<file path="src/rtl/mult_div_unit_if.sv">
// rtl/mult_div_unit_if.sv - operand, MTHI/MTLO and HI/LO result bundle for mult_div_unit
interface mult_div_unit_if #(
    parameter int WIDTH = 32
);
    logic             start;
    logic [1:0]       op;
    logic [WIDTH-1:0] src_a;
    logic [WIDTH-1:0] src_b;
    logic             hi_we;
    logic             lo_we;
    logic [WIDTH-1:0] wr_data;
    logic             busy;
    logic             done;
    logic [WIDTH-1:0] hi;
    logic [WIDTH-1:0] lo;

    modport master (
        output start, op, src_a, src_b, hi_we, lo_we, wr_data,
        input  busy, done, hi, lo
    );

    modport slave (
        input  start, op, src_a, src_b, hi_we, lo_we, wr_data,
        output busy, done, hi, lo
    );
endinterface

</file>
<file path="src/rtl/mult_div_unit.sv">
// rtl/mult_div_unit.sv - iterative HI/LO multiply/divide unit with MTHI/MTLO writes
module mult_div_unit #(
    parameter int WIDTH = 32
) (
    input  logic               clk,
    input  logic               rst_n,
    mult_div_unit_if.slave     bus
);
    localparam int CW = $clog2(WIDTH);

    typedef enum logic [1:0] {
        IDLE = 2'd0,
        CALC = 2'd1,
        FIX  = 2'd2
    } state_t;

    state_t           state;
    logic [CW-1:0]    count;
    logic             is_div;
    logic             neg_q;     // negate product (mult) or quotient (div)
    logic             neg_r;     // negate remainder: dividend was negative
    logic             div_zero;
    logic [WIDTH-1:0] acc;       // product high half / partial remainder
    logic [WIDTH-1:0] q;         // multiplier shifting out / quotient shifting in
    logic [WIDTH-1:0] b_op;      // multiplicand / divisor magnitude

    logic             is_signed;
    logic             a_neg;
    logic             b_neg;
    logic [WIDTH-1:0] abs_a;
    logic [WIDTH-1:0] abs_b;

    logic [WIDTH:0]   mul_sum;
    logic [WIDTH:0]   shifted;
    logic [WIDTH:0]   diff;
    logic [WIDTH-1:0] acc_n;
    logic [WIDTH-1:0] q_n;

    logic [2*WIDTH-1:0] prod;
    logic [2*WIDTH-1:0] prod_fix;
    logic [WIDTH-1:0]   quo_fix;
    logic [WIDTH-1:0]   rem_fix;
    logic [WIDTH-1:0]   res_hi;
    logic [WIDTH-1:0]   res_lo;

    // Operand magnitudes and sign flags; op[0]=0 selects the signed variants.
    always_comb begin
        is_signed = ~bus.op[0];
        a_neg     = is_signed & bus.src_a[WIDTH-1];
        b_neg     = is_signed & bus.src_b[WIDTH-1];
        abs_a     = a_neg ? (~bus.src_a + 1'b1) : bus.src_a;
        abs_b     = b_neg ? (~bus.src_b + 1'b1) : bus.src_b;
    end

    // One iteration: shift-add for multiply, restoring shift-subtract for divide.
    always_comb begin
        mul_sum = {1'b0, acc} + (q[0] ? {1'b0, b_op} : '0);
        shifted = {acc, q[WIDTH-1]};
        // Partial remainder stays below divisor, so diff[WIDTH] is the borrow.
        diff    = shifted - {1'b0, b_op};
        acc_n   = acc;
        q_n     = q;
        if (is_div) begin
            if (!diff[WIDTH]) begin
                acc_n = diff[WIDTH-1:0];
                q_n   = {q[WIDTH-2:0], 1'b1};
            end else begin
                acc_n = shifted[WIDTH-1:0];
                q_n   = {q[WIDTH-2:0], 1'b0};
            end
        end else begin
            acc_n = mul_sum[WIDTH:1];
            q_n   = {mul_sum[0], q[WIDTH-1:1]};
        end
    end

    // Sign fixup of the magnitude result; divide-by-zero leaves the dividend in acc.
    always_comb begin
        prod     = {acc, q};
        prod_fix = neg_q ? (~prod + 1'b1) : prod;
        quo_fix  = neg_q ? (~q + 1'b1) : q;
        rem_fix  = neg_r ? (~acc + 1'b1) : acc;
        if (is_div) begin
            res_hi = rem_fix;
            res_lo = div_zero ? '1 : quo_fix;
        end else begin
            res_hi = prod_fix[2*WIDTH-1:WIDTH];
            res_lo = prod_fix[WIDTH-1:0];
        end
    end

    // Control FSM, iteration datapath and HI/LO registers.
    always_ff @(posedge clk) begin
        if (!rst_n) begin
            state    <= IDLE;
            count    <= '0;
            is_div   <= 1'b0;
            neg_q    <= 1'b0;
            neg_r    <= 1'b0;
            div_zero <= 1'b0;
            acc      <= '0;
            q        <= '0;
            b_op     <= '0;
            bus.busy <= 1'b0;
            bus.done <= 1'b0;
            bus.hi   <= '0;
            bus.lo   <= '0;
        end else begin
            bus.done <= 1'b0;
            case (state)
                IDLE: begin
                    if (bus.hi_we) bus.hi <= bus.wr_data;
                    if (bus.lo_we) bus.lo <= bus.wr_data;
                    if (bus.start) begin
                        is_div   <= bus.op[1];
                        acc      <= '0;
                        if (bus.op[1]) begin
                            q    <= abs_a;
                            b_op <= abs_b;
                        end else begin
                            q    <= abs_b;
                            b_op <= abs_a;
                        end
                        neg_q    <= a_neg ^ b_neg;
                        neg_r    <= a_neg & bus.op[1];
                        div_zero <= bus.op[1] & (bus.src_b == '0);
                        count    <= CW'(WIDTH - 1);
                        bus.busy <= 1'b1;
                        state    <= CALC;
                    end
                end
                CALC: begin
                    acc <= acc_n;
                    q   <= q_n;
                    if (count == '0) begin
                        state <= FIX;
                    end else begin
                        count <= count - 1'b1;
                    end
                end
                FIX: begin
                    bus.hi   <= res_hi;
                    bus.lo   <= res_lo;
                    bus.busy <= 1'b0;
                    bus.done <= 1'b1;
                    state    <= IDLE;
                end
                default: begin
                    state    <= IDLE;
                    bus.busy <= 1'b0;
                end
            endcase
        end
    end
endmodule
</file>
<file path="src/flat_wrapper.sv">
// flat-port wrapper written by rule: the top's interface ports become plain ports
module mult_div_unit_flat 
#(
    parameter int WIDTH = 32
)
  (clk, rst_n, bus_start, bus_op, bus_src_a, bus_src_b, bus_hi_we, bus_lo_we, bus_wr_data, bus_busy, bus_done, bus_hi, bus_lo);
  mult_div_unit_if #(.WIDTH(WIDTH)) bus_i ();
  input  logic clk;
  input  logic rst_n;
  input wire logic [$bits(bus_i.start)-1:0] bus_start;
  input wire logic [$bits(bus_i.op)-1:0] bus_op;
  input wire logic [$bits(bus_i.src_a)-1:0] bus_src_a;
  input wire logic [$bits(bus_i.src_b)-1:0] bus_src_b;
  input wire logic [$bits(bus_i.hi_we)-1:0] bus_hi_we;
  input wire logic [$bits(bus_i.lo_we)-1:0] bus_lo_we;
  input wire logic [$bits(bus_i.wr_data)-1:0] bus_wr_data;
  output wire logic [$bits(bus_i.busy)-1:0] bus_busy;
  output wire logic [$bits(bus_i.done)-1:0] bus_done;
  output wire logic [$bits(bus_i.hi)-1:0] bus_hi;
  output wire logic [$bits(bus_i.lo)-1:0] bus_lo;
  assign bus_i.start = bus_start;
  assign bus_i.op = bus_op;
  assign bus_i.src_a = bus_src_a;
  assign bus_i.src_b = bus_src_b;
  assign bus_i.hi_we = bus_hi_we;
  assign bus_i.lo_we = bus_lo_we;
  assign bus_i.wr_data = bus_wr_data;
  assign bus_busy = bus_i.busy;
  assign bus_done = bus_i.done;
  assign bus_hi = bus_i.hi;
  assign bus_lo = bus_i.lo;
  mult_div_unit #(.WIDTH(WIDTH)) u_core (.clk(clk), .rst_n(rst_n), .bus(bus_i));
endmodule
</file>
<file path="config.mk">
export PLATFORM = asap7
export DESIGN_NAME = mult_div_unit_flat
export DESIGN_NICKNAME = d
export VERILOG_FILES = /design/src/rtl/mult_div_unit_if.sv /design/src/rtl/mult_div_unit.sv /design/src/flat_wrapper.sv
export SDC_FILE = /design/constraint.sdc
export NUM_CORES = 1
export LEC_CHECK = 0
export BUFFER_PORTS_ARGS = -buffer_cell BUFx2_ASAP7_75t_R
export CAP_MARGIN = 10
export CORE_MARGIN = 3
export CORE_UTILIZATION = 50
export CORNER = BC
export CTS_CLUSTER_DIAMETER = 8
export DETAILED_ROUTE_END_ITERATION = 12
export PLACE_DENSITY = 0.69
export SLEW_MARGIN = 20
export SYNTH_ARGS = -nofsm -noshare
export SYNTH_HDL_FRONTEND = slang
export SYNTH_SLANG_ARGS = --single-unit
</file>
<file path="constraint.sdc">
# times in ps, capacitances in fF
create_clock -name clk -period 640 [get_ports clk]
set_input_delay 128 -clock clk [delete_from_list [all_inputs] [get_ports clk]]
set_output_delay 128 -clock clk [all_outputs]
set_load 0.5 [all_outputs]
</file>
# Word level (Yosys, flattened, before mapping)
# Index checks and enable logic that the tools add are counted.
# Widths: inputs -> output; s select.
# totals
ff_bits,173
inputBits,103
out_inout_bits,66
wordCells,84
# classes
addsub,8
n_eq_ne,7
mux,32
bitwise,12
reduce_logical,12
# op_table
cell,n
$mux 32,17
$pmux 32 s2,4
$add 32x1->32 const B,4
$not 32->32,4
$add 64x1->64 const B,1
$mux 64,1
$not 64->64,1
$add 32x33->33,1
$sub 33x32->33,1
$logic_not 32->1,1
$reduce_and 2->1,6
$mux 5,2
$pmux 5 s2,1
$ne 2x2->1 const B,4
$logic_not 5->1,1
$sub 5x1->5 const B,1
$and 1x1->1,4
$mux 2,2
$pmux 2 s2,1
$reduce_bool 2->1,2
$mux 1,3
$reduce_and 3->1,1
$eq 2x1->1 const B,1
$eq 2x2->1 const B,1
other kinds (5),6

# Longest topological paths before layout
# Gate-level depths: netlist (run 1).
# depth
ltp_word,6
depth_mapped,19

# Least setup slack after synthesis (run 1)
# Ideal clock, no wire load.
# synth_path
kind,reg-to-reg
start,reg u_core.q[0]
end,reg u_core.acc[27]
setup_ps,10.0
arrival_time_ps,456.6
required_ps,630.0
setup_slack_ps,173.4
path_stages_with_launch,20
n_path_buf,7
period_less_slack_ps,466.6
cell_sequence,DFFHQNx1 > BUFx2 > BUFx2 > BUFx2 > BUFx2 > BUFx2 > BUFx2 > BUFx2 > OR2x2 > FAx1 > INVx1 > OA21x2 > OA21x2 > AND3x1 > OA21x2 > OA31x2 > OA211x2 > OA21x2 > XNOR2x2 > AO222x2
# synth_via
elab_chain_len,4
# synth_lines
item,line,rtl
from (decl),mult_div_unit.sv:24,logic [WIDTH-1:0] q;
from (signal assigned),mult_div_unit.sv:118,q <= abs_a;
from (signal assigned),mult_div_unit.sv:121,q <= abs_b;
from (signal assigned),mult_div_unit.sv:134,q <= q_n;
$mux 32,mult_div_unit.sv:57,"mul_sum = {1'b0, acc} + (q[0] ? {1'b0, b_op} : '0);"
$add 32x33->33,mult_div_unit.sv:57,
$mux 32,mult_div_unit.sv:63,if (is_div) begin
$pmux 32 s2,mult_div_unit.sv:110,case (state)
to (signal assigned),mult_div_unit.sv:133,acc <= acc_n;
to (decl),mult_div_unit.sv:23,logic [WIDTH-1:0] acc;
# No other way between the ends.
# A chain may end at the register's enable or synchronous reset.

# Worst setup path after layout (run 1)
# layout_path
start,reg u_core.q[0]
end,reg u_core.acc[29]
# The elaborated chain is that of the path after synthesis.

==> results.json, run 1 <==
{
  "crit_type": "reg -> reg",
  "die_area_um2": 866,
  "end_kind": "register",
  "crit_start": "u_core.q[0]",
  "cts_resized": 0,
  "wl_m2_um": 3100,
  "pin_count": 169,
  "nets": 2463,
  "yosysMostFrequentCell": "XNOR2x2",
  "grt_pass1_vias": 19800,
  "hold_path_class": "reg -> reg",
  "leakagePower_nw": 209,
  "core_um2": 537,
  "tns_ps": 0,
  "slowest_stage": "DFFHQNx3",
  "fin_worst_skew_ps": 12.6,
  "crit_top_cell": "OR5x1",
  "hold_viol": 0,
  "async_flop_share_pct": 0,
  "grt_pass1_wl_um": 12100,
  "synthTopCellsByArea": "DFFHQNx1 (18%), XNOR2x2 (13%), OA211x2 (7.3%)",
  "gr-total-overflow": 0,
  "cts_root_buffer": "BUFx8",
  "crit_end": "u_core.acc[29]",
  "worstRegToRegCells": 10,
  "grt_max_degree": 73,
  "n_antenna_cell": 0,
  "clk_latency_ps": 70,
  "total_power_w": 0.00213,
  "yosys_warnings": 1,
  "combPwrFrac_pct": 46.7,
  "ant_nets": 0,
  "max_freq_mhz": 2260,
  "routabilityCongestion": 0.639,
  "die_y_um": 29.4,
  "worstPathMaxFanout": 60,
  "areaGrowthSynthToFinish_pct": 4.61,
  "rsz0062_at_grt": "no",
  "vdd_drop_max_uv": 3280,
  "p_int_w": 0.00134,
  "synth_seq_cells": 173,
  "ys_top_cells_by_count": "XNOR2x2 (221), AO21x1 (195), BUFx2 (192)",
  "fin_crit_sh_pct": 69.0,
  "setup_viol_count_final": 0,
  "switchingPower_w": 0.000789,
  "p_per_area_nw_per_um2": 7410,
  "pwr-share-clk_pct": 24.8,
  "cp_data_arrival_time_ps": 494,
  "via_per_inst": 9.18,
  "p_seq_share_pct": 28.5,
  "fin_crit_ps": 442,
  "wl_um": 8440,
  "rows": 85,
  "drc": 0,
  "first_pass_iters": 6,
  "synth.largest_area_cell": "DFFHQNx1",
  "cts.sinks": 173,
  "clk_path_buf_depth": 2,
  "port-buffer-count": 168,
  "htreeDepth": 4,
  "dr.first_iter.drc_count": 772,
  "avgRoutedWirePerCell_um": 3.32,
  "path_clk_slew_ps": 12,
  "seq_area_frac_synth_pct": 18.4,
  "cts_tree": "built",
  "synthCells": 2354,
  "status": "finished clean",
  "layout-drive-gt1-share_pct": 47.6,
  "synth-main-ff-cell": "DFFHQNx1",
  "fp.dieW_um": 29.4,
  "relSlewSlack_pct": 30.7,
  "synth_top_area_share_pct": 18.4,
  "maxCapViolCount": 0,
  "vias": 23300,
  "syn_nets": 2459,
  "tightest_slew_ps": 222,
  "synthDistinctLibCells": 41,
  "holdBufCountCts": 0,
  "grtUsageTotal_pct": 11.2,
  "cp_cell_sequence": "BUFx3 -> OR5x1 -> AO33x2 -> OR5x1 -> OA211x2 -> OAI21x1 -> AO31x2 -> XOR2x2 -> AO32x1 -> AO21x1",
  "r2r_slack_ps": 198,
  "wl_m4_um": 1160,
  "initial_core_util_pct": 51.2,
  "syn_area_um2": 275,
  "cp.required_ps": 692,
  "m3_wirelength_um": 3920,
  "filler_cell_count": 2873,
  "finalWorstSetupSlack_ps": 198,
  "cp-start-kind": "register",
  "r2r_start": "u_core.q[0]",
  "avgSynthCellArea_um2": 0.117,
  "switching_share_pct": 37.0,
  "r2r-end": "u_core.acc[29]",
  "holdWs_ps": 44.2,
  "cpPeakStageDelay_ps": 85,
  "place_ws_ps": 189,
  "cts_inserted_buffers": 17,
  "hpwl_um": 6520,
  "maxSlewViolCount": 0,
  "postCtsSetupBuffers": 0
}
-- power groups by stage --
stage / Clock (W) / Sequential (W) / Combinational (W)
global placement: 0 / 0.000615 / 0.000975
finish: 0.000528 / 0.000606 / 0.000995
detailed placement: 0 / 0.000616 / 0.000981
CTS: 0.000528 / 0.000605 / 0.000984
global route: 0.000542 / 0.000610 / 0.00102
floorplan: 0 / 0.000542 / 0.000918
-- worst min-delay path by stage --
stage | startpoint | slack, ps | endpoint | cells after the start
floorplan | u_core.count[4] | 41 | u_core.count[4] | 1
finish | u_core.count[4] | 44 | u_core.count[4] | 1
CTS | u_core.count[4] | 44 | u_core.count[4] | 1
detailed placement | u_core.count[4] | 43 | u_core.count[4] | 1
global placement | u_core.count[4] | 43 | u_core.count[4] | 1
global route | u_core.count[4] | 45 | u_core.count[4] | 1
-- worst max-delay path, delay by kind of cell (launching register included) --
family,cells,cell delay [ps]
AO/OA/AOI/OAI,6,125
flip-flops,1,85
AND/OR/NAND/NOR,2,75
buffers and inverters,1,59
XOR/XNOR,1,26
-- kinds of logic after synthesis --
family	count (synthesis)	share of synthesized area [%]
AOI/OAI and AO/OA	742	31.1
xor gates and xnor gates	259	15.1
adders and majority gates	36	1.77
buffers and inverters	369	7.96
DFF	173	18.4
and+or+nand+nor	775	25.7
-- registers in the layout, summed over array words and instances, names as in the netlist --
signal           count
u_core.bus.busy      1
u_core.bus.lo       32
u_core.is_div        1
u_core.state         2
u_core.bus.hi       32
u_core.b_op         32
u_core.count         5
u_core.neg_r         1
u_core.bus.done      1
u_core.neg_q         1
u_core.div_zero      1
u_core.acc          32
u_core.q            32
-- layer usage --
layer	GRT usage [%]	share of wire, %	up-vias
M5	2.72	2.9	6
M6	0	0.012	2
M2	25.9	37	12800
M7	0	0.024	-
M3	21.7	46	1932
M1	-	-	8415
M4	4.06	14	166
-- cell type report --
type | instances | area, um2 | share of cell area, %
multi-input combinational | 1812 | 202 | 70.4
sequential | 173 | 50.5 | 17.6
clock buffer | 21 | 6.49 | 2.26
timing repair buffer | 179 | 13.2 | 4.60
inverter | 175 | 7.68 | 2.67
tap | 170 | 4.96 | 1.73
clock inverter | 11 | 2.16 | 0.751
-- through the flow --
stage / cell area (um2) / instances / utilization (%)
global placement: 279 / 2509 / 51.9
detailed placement: 279 / 2509 / 51.9
global route: 287 / 2541 / 53.5
finish: 287 / 2541 / 53.5
floorplan: 275 / 2354 / -
CTS: 287 / 2541 / 53.5
-- cells in the final DEF, fill, tap and decap left out, types with 27 or more instances in the layout --
| cell | instances |
|---|---|
| NAND2x1 | 161 |
| INVx1 | 173 |
| MAJx2 | 34 |
| XOR2x2 | 38 |
| DFFHQNx1 | 172 |
| BUFx2 | 169 |
| XNOR2x2 | 221 |
| OAI21x1 | 31 |
| AOI21x1 | 27 |
| NOR2x1 | 58 |
| AND3x1 | 118 |
| AO21x1 | 195 |
| AND4x1 | 42 |
| OA211x2 | 171 |
| OR3x1 | 98 |
| OR4x1 | 34 |
| AND2x2 | 148 |
| OA22x2 | 33 |
| AO32x1 | 37 |
| OA21x2 | 143 |
| OR2x2 | 77 |
(Power assumes the default switching activity.)
==> run 2: changes to the inputs <==
--- a/config.mk
+++ b/config.mk
@@ -12,7 +12,7 @@
 export CORNER = BC
 export CTS_CLUSTER_DIAMETER = 8
 export DETAILED_ROUTE_END_ITERATION = 12
-export PLACE_DENSITY = 0.69
+export PLACE_DENSITY = 0.72
 export SLEW_MARGIN = 20
 export SYNTH_ARGS = -nofsm -noshare
 export SYNTH_HDL_FRONTEND = slang
==> constraint.sdc (replaced) <==
# times in ps, capacitances in fF
create_clock -name clk -period 390 [get_ports clk]
set_input_delay 78 -clock clk [delete_from_list [all_inputs] [get_ports clk]]
set_output_delay 78 -clock clk [all_outputs]
set_load 0.5 [all_outputs]
==> run 2 against run 1 <==
Net effect: final cell count increased by 3.8%; global-route usage increased by 0.085 points; register-to-register slack got worse by 170 ps; wire length increased by 0.66%; power increased by 68%; sequential cell count unchanged; hold slack got worse by 0.68 ps; design area increased by 3.2%; non-clock buffer count increased by 97; combinational power increased by 77%; count of clock-buffer cells in the layout increased by 3; via count increased by 2.4%.
==> results.json, run 2 (synthesized netlist as in run 1, its figures left out) <==
{
  "core_um2": 537,
  "ant_nets": 0,
  "hold_path_class": "in -> reg",
  "r2r_start": "u_core.q[0]",
  "vias": 23900,
  "fin_crit_sh_pct": 94.0,
  "holdWs_ps": 43.5,
  "hpwl_um": 6780,
  "drc": 0,
  "cts_root_buffer": "BUFx8",
  "gr-total-overflow": 0,
  "initial_core_util_pct": 51.2,
  "clk_path_buf_depth": 2,
  "r2r-end": "u_core.acc[28]",
  "final_util_pct": 55.3,
  "fin_area_um2": 296,
  "cts_tree": "built",
  "n_antenna_cell": 0,
  "maxSlewViolCount": 0,
  "final_common_cell": "XNOR2x2",
  "total_power_w": 0.00358,
  "postCtsSetupBuffers": 0,
  "wl_um": 8490,
  "layout-drive-gt1-share_pct": 49.6,
  "grt_pass1_wl_um": 12200,
  "max_freq_mhz": 2730,
  "maxCapViolCount": 0,
  "first_pass_iters": 4,
  "cts.sinks": 173,
  "nets": 2560,
  "vdd_drop_max_uv": 4630,
  "rows": 85,
  "cts_resized": 0,
  "via_per_inst": 9.06,
  "tightest_slew_ps": 141,
  "cts_inserted_buffers": 17,
  "holdPathEnd": "u_core.bus.lo[0]",
  "place_area_um2": 288,
  "dr.first_iter.drc_count": 712,
  "fin_worst_skew_ps": 6.96,
  "p_per_area_nw_per_um2": 12100,
  "clk_latency_ps": 65,
  "grtUsageTotal_pct": 11.3,
  "routabilityCongestion": 0.642,
  "tns_ps": 0,
  "worstPathMaxFanout": 48,
  "port-buffer-count": 168,
  "end_kind": "register",
  "rsz0062_at_grt": "no",
  "min-delay-start": "bus_wr_data[0]",
  "grt_max_degree": 71,
  "leakagePower_nw": 222,
  "crit_type": "reg -> reg",
  "cp.required_ps": 450,
  "path_clk_slew_ps": 11,
  "fin_crit_ps": 367,
  "worstRegToRegCells": 12,
  "avgRoutedWirePerCell_um": 3.22,
  "setup_viol_count_final": 0,
  "cp_data_arrival_time_ps": 426,
  "htreeDepth": 4,
  "holdBufCountCts": 0,
  "r2r_slack_ps": 23,
  "die_y_um": 29.4,
  "grt_pass1_vias": 20000,
  "final_cell_mix": "XNOR2x2 (221), AO21x1 (195), INVx1 (173), DFFHQNx1 (172), OA211x2 (171)",
  "pin_count": 169,
  "areaGrowthSynthToFinish_pct": 7.98,
  "cp-start-kind": "register",
  "fp.dieW_um": 29.4,
  "die_area_um2": 866,
  "hold_viol": 0,
  "min_delay_path_depth": 3,
  "relSlewSlack_pct": 56.1,
  "status": "finished clean"
}
==> run 2: layer usage <==
metal / vias to the layer above / routed length, um / global-route usage, %
M3: 2184 / 3930 / 21.7
M5: 2 / 244 / 2.58
M7: - / 0 / 0
M4: 175 / 1380 / 4.74
M1: 8609 / - / -
M6: 2 / 0 / 0
M2: 12900 / 2940 / 25.9
==> run 2: area by class of cell <==
type | count | area, um2
repair buffers | 276 | 22.3
clock inverters | 8 | 1.31
clock buffers | 24 | 7.44
fillers | 2761 | 240
multi-input cells | 1812 | 202
well taps | 170 | 4.96
flip-flops and latches | 173 | 50.5
inverters | 175 | 7.68
==> run 2: how the worst max path moves through the flow <==
stage | cells after the start | slack (ps) | to | start
after floorplan | 19 | 0.8 | u_core.acc[23] | u_core.q[0]
after global placement | 11 | -3 | u_core.q[26] | bus_src_b[4]
after detailed placement | 11 | -6 | u_core.q[26] | bus_src_b[4]
after CTS | 11 | 36 | u_core.acc[24] | u_core.b_op[24]
after global routing | 12 | 22 | u_core.acc[28] | u_core.q[0]
final | 12 | 23 | u_core.acc[28] | u_core.q[0]
==> run 2: where the power goes <==
group	internal, W	switching, W
Combinational	0.000912	0.000845
Clock	0.000571	0.000340
Sequential	0.000808	0.000106
Total	0.00229	0.00129
==> run 2: metrics by stage <==
step	setup WS [ps]	std cells
floorplan	0.779	2354
global placement	-2.83	2606
detailed placement	-5.88	2606
CTS	36.2	2638
global route	21.6	2638
finish	23.4	2638
==> run 2: worst max-delay path, stage by stage, from the launching register on <==
cell and delay [ps]:
DFFHQNx3 62, BUFx6f 27, BUFx6f 34, NOR2x1 13, XNOR2x2 30, AO32x1 30
NAND2x1 19, AO21x1 17, AND2x2 15, AO21x1 13, AND3x1 19, XNOR2x2 26
AO222x2 28
==> run 3: changes to the inputs <==
--- a/config.mk
+++ b/config.mk
@@ -13,6 +13,7 @@
 export CTS_CLUSTER_DIAMETER = 8
 export DETAILED_ROUTE_END_ITERATION = 12
 export PLACE_DENSITY = 0.72
+export REMOVE_ABC_BUFFERS = 1
 export SLEW_MARGIN = 20
 export SYNTH_ARGS = -nofsm -noshare
 export SYNTH_HDL_FRONTEND = slang
==> run 3 against run 2 <==
Net effect: hold slack better by 1.2 ps; maximum frequency is 2.0% lower; power is 2.4% lower; count of clock-buffer cells in the layout is 1 lower; critical path type unchanged; largest power group unchanged.
==> results.json, run 3 (synthesized netlist as in run 1, its figures left out) <==
{
  "status": "finished clean",
  "min-delay-start": "u_core.count[4]",
  "cp_cell_sequence": "BUFx6f -> BUFx3 -> AOI21x1 -> OR3x1 -> AO33x2 -> OR5x1 -> OA211x2 -> OAI21x1 -> AO31x2 -> XOR2x2 -> AO32x1 -> AO21x1",
  "layout-drive-gt1-share_pct": 49.8,
  "routabilityCongestion": 0.639,
  "hold_path_class": "reg -> reg",
  "die_area_um2": 866,
  "grt_most_used_layer": "M2",
  "fp.dieW_um": 29.4,
  "cpPeakStageDelay_ps": 58,
  "maxSlewViolCount": 0,
  "max_freq_mhz": 2670,
  "first_pass_iters": 6,
  "instances_no_fill": 2644,
  "p_per_area_nw_per_um2": 11800,
  "n_antenna_cell": 0,
  "use_m2_pct": 25.4,
  "cp-start-kind": "register",
  "cts_resized": 0,
  "m4_usage_pct": 3.32,
  "cts.sinks": 173,
  "grt_pass1_wl_um": 12100,
  "htreeDepth": 4,
  "avgRoutedWirePerCell_um": 3.15,
  "dr.first_iter.drc_count": 663,
  "clk_path_buf_depth": 2,
  "tightest_slew_ps": 168,
  "grt_use_m3_pct": 21.9,
  "postCtsSetupBuffers": 0,
  "vias": 23900,
  "gr-total-overflow": 0,
  "worstPathMaxFanout": 26,
  "die_y_um": 29.4,
  "min_delay_path_depth": 1,
  "fin_crit_ps": 374,
  "via_per_inst": 9.04,
  "place_ws_ps": -9.90,
  "cp_data_arrival_time_ps": 426,
  "core_um2": 537,
  "rows": 85,
  "drc": 0,
  "areaGrowthSynthToFinish_pct": 7.74,
  "cp.required_ps": 442,
  "cts_inserted_buffers": 17,
  "leakagePower_nw": 221,
  "nets": 2566,
  "vdd_drop_max_uv": 5280,
  "hpwl_um": 6590,
  "crit_type": "reg -> reg",
  "hold_viol": 0,
  "wl_um": 8340,
  "path_clk_slew_ps": 12,
  "grt_max_degree": 54,
  "end_kind": "register",
  "final_util_pct": 55.1,
  "ant_nets": 0,
  "holdBufCountCts": 0,
  "port-buffer-count": 168,
  "crit_start": "u_core.q[0]",
  "dp_cells": 2612,
  "final_common_cell": "XNOR2x2",
  "worstRegToRegCells": 12,
  "cts_tree": "built",
  "finalWorstSetupSlack_ps": 16.1,
  "fin_crit_sh_pct": 95.9,
  "initial_core_util_pct": 51.2,
  "pin_count": 169,
  "grt_pass1_vias": 20500,
  "rsz0062_at_grt": "no",
  "total_power_w": 0.00350,
  "r2r_start": "u_core.q[0]",
  "slowest_stage": "DFFHQNx3",
  "relSlewSlack_pct": 47.4,
  "grtUsageTotal_pct": 11.1,
  "fin_worst_skew_ps": 7.48,
  "cts_root_buffer": "BUFx8",
  "maxCapViolCount": 0,
  "setup_viol_count_final": 0,
  "final_cell_mix": "XNOR2x2 (221), AO21x1 (195), INVx1 (173), DFFHQNx1 (172), OA211x2 (171)",
  "clk_latency_ps": 64
}
## run 3: where the power goes
part / leakage (nW) / total [W] / internal (W) / switching (W)
Combinational: 186 / 0.00175 / 0.000913 / 0.000833
Sequential: 28.1 / 0.000917 / 0.000808 / 0.000110
Clock: 7.34 / 0.000834 / 0.000507 / 0.000327
Total: 221 / 0.00350 / 0.00223 / 0.00127
## run 3: final cells by class
type | count | area, um2
multi-input cells | 1812 | 202
flip-flops and latches | 173 | 50.5
fillers | 2811 | 241
clock inverters | 9 | 1.06
inverters | 175 | 7.68
clock buffers | 23 | 6.68
well taps | 170 | 4.96
repair buffers | 282 | 22.7
## run 3: worst max-delay path, delay by kind of cell, from the launching register on
kind / cells / cell delay [ps]
AO/OA/AOI/OAI: 7 / 137
buffers and inverters: 2 / 65
flip-flops: 1 / 58
AND/OR/NAND/NOR: 2 / 58
XOR/XNOR: 1 / 26
## run 3: path summary, 6_finish.rpt
| path | endpoint | slack (ps) |
|---|---|---|
| worst min register to register | u_core.count[4] | 45 |
| worst max-delay path | u_core.acc[29] | 16 |
| worst max register to register | u_core.acc[29] | 16 |
| worst min-delay path | u_core.count[4] | 45 |
## run 3: metal layers
metal | part of all wire, % | wire length (um) | up-vias
M1 | - | - | 8621
M2 | 34 | 2870 | 13000
M3 | 47 | 3930 | 2046
M4 | 15 | 1210 | 213
M5 | 3.9 | 329 | 2
M6 | 0 | 0 | 0
M7 | 0 | 0 | -
## run 3: through the flow
stage / hold slack [ps] / instance area, um2 / TNS, ps
2_1_floorplan: 41.4 / 260 / -16654
3_3_place_gp: 42.6 / 288 / -14.9
3_5_place_dp: 44.4 / 288 / -19.0
4_1_cts: 42.7 / 296 / 0
5_1_grt: 43.9 / 296 / 0
6_report: 44.6 / 296 / 0
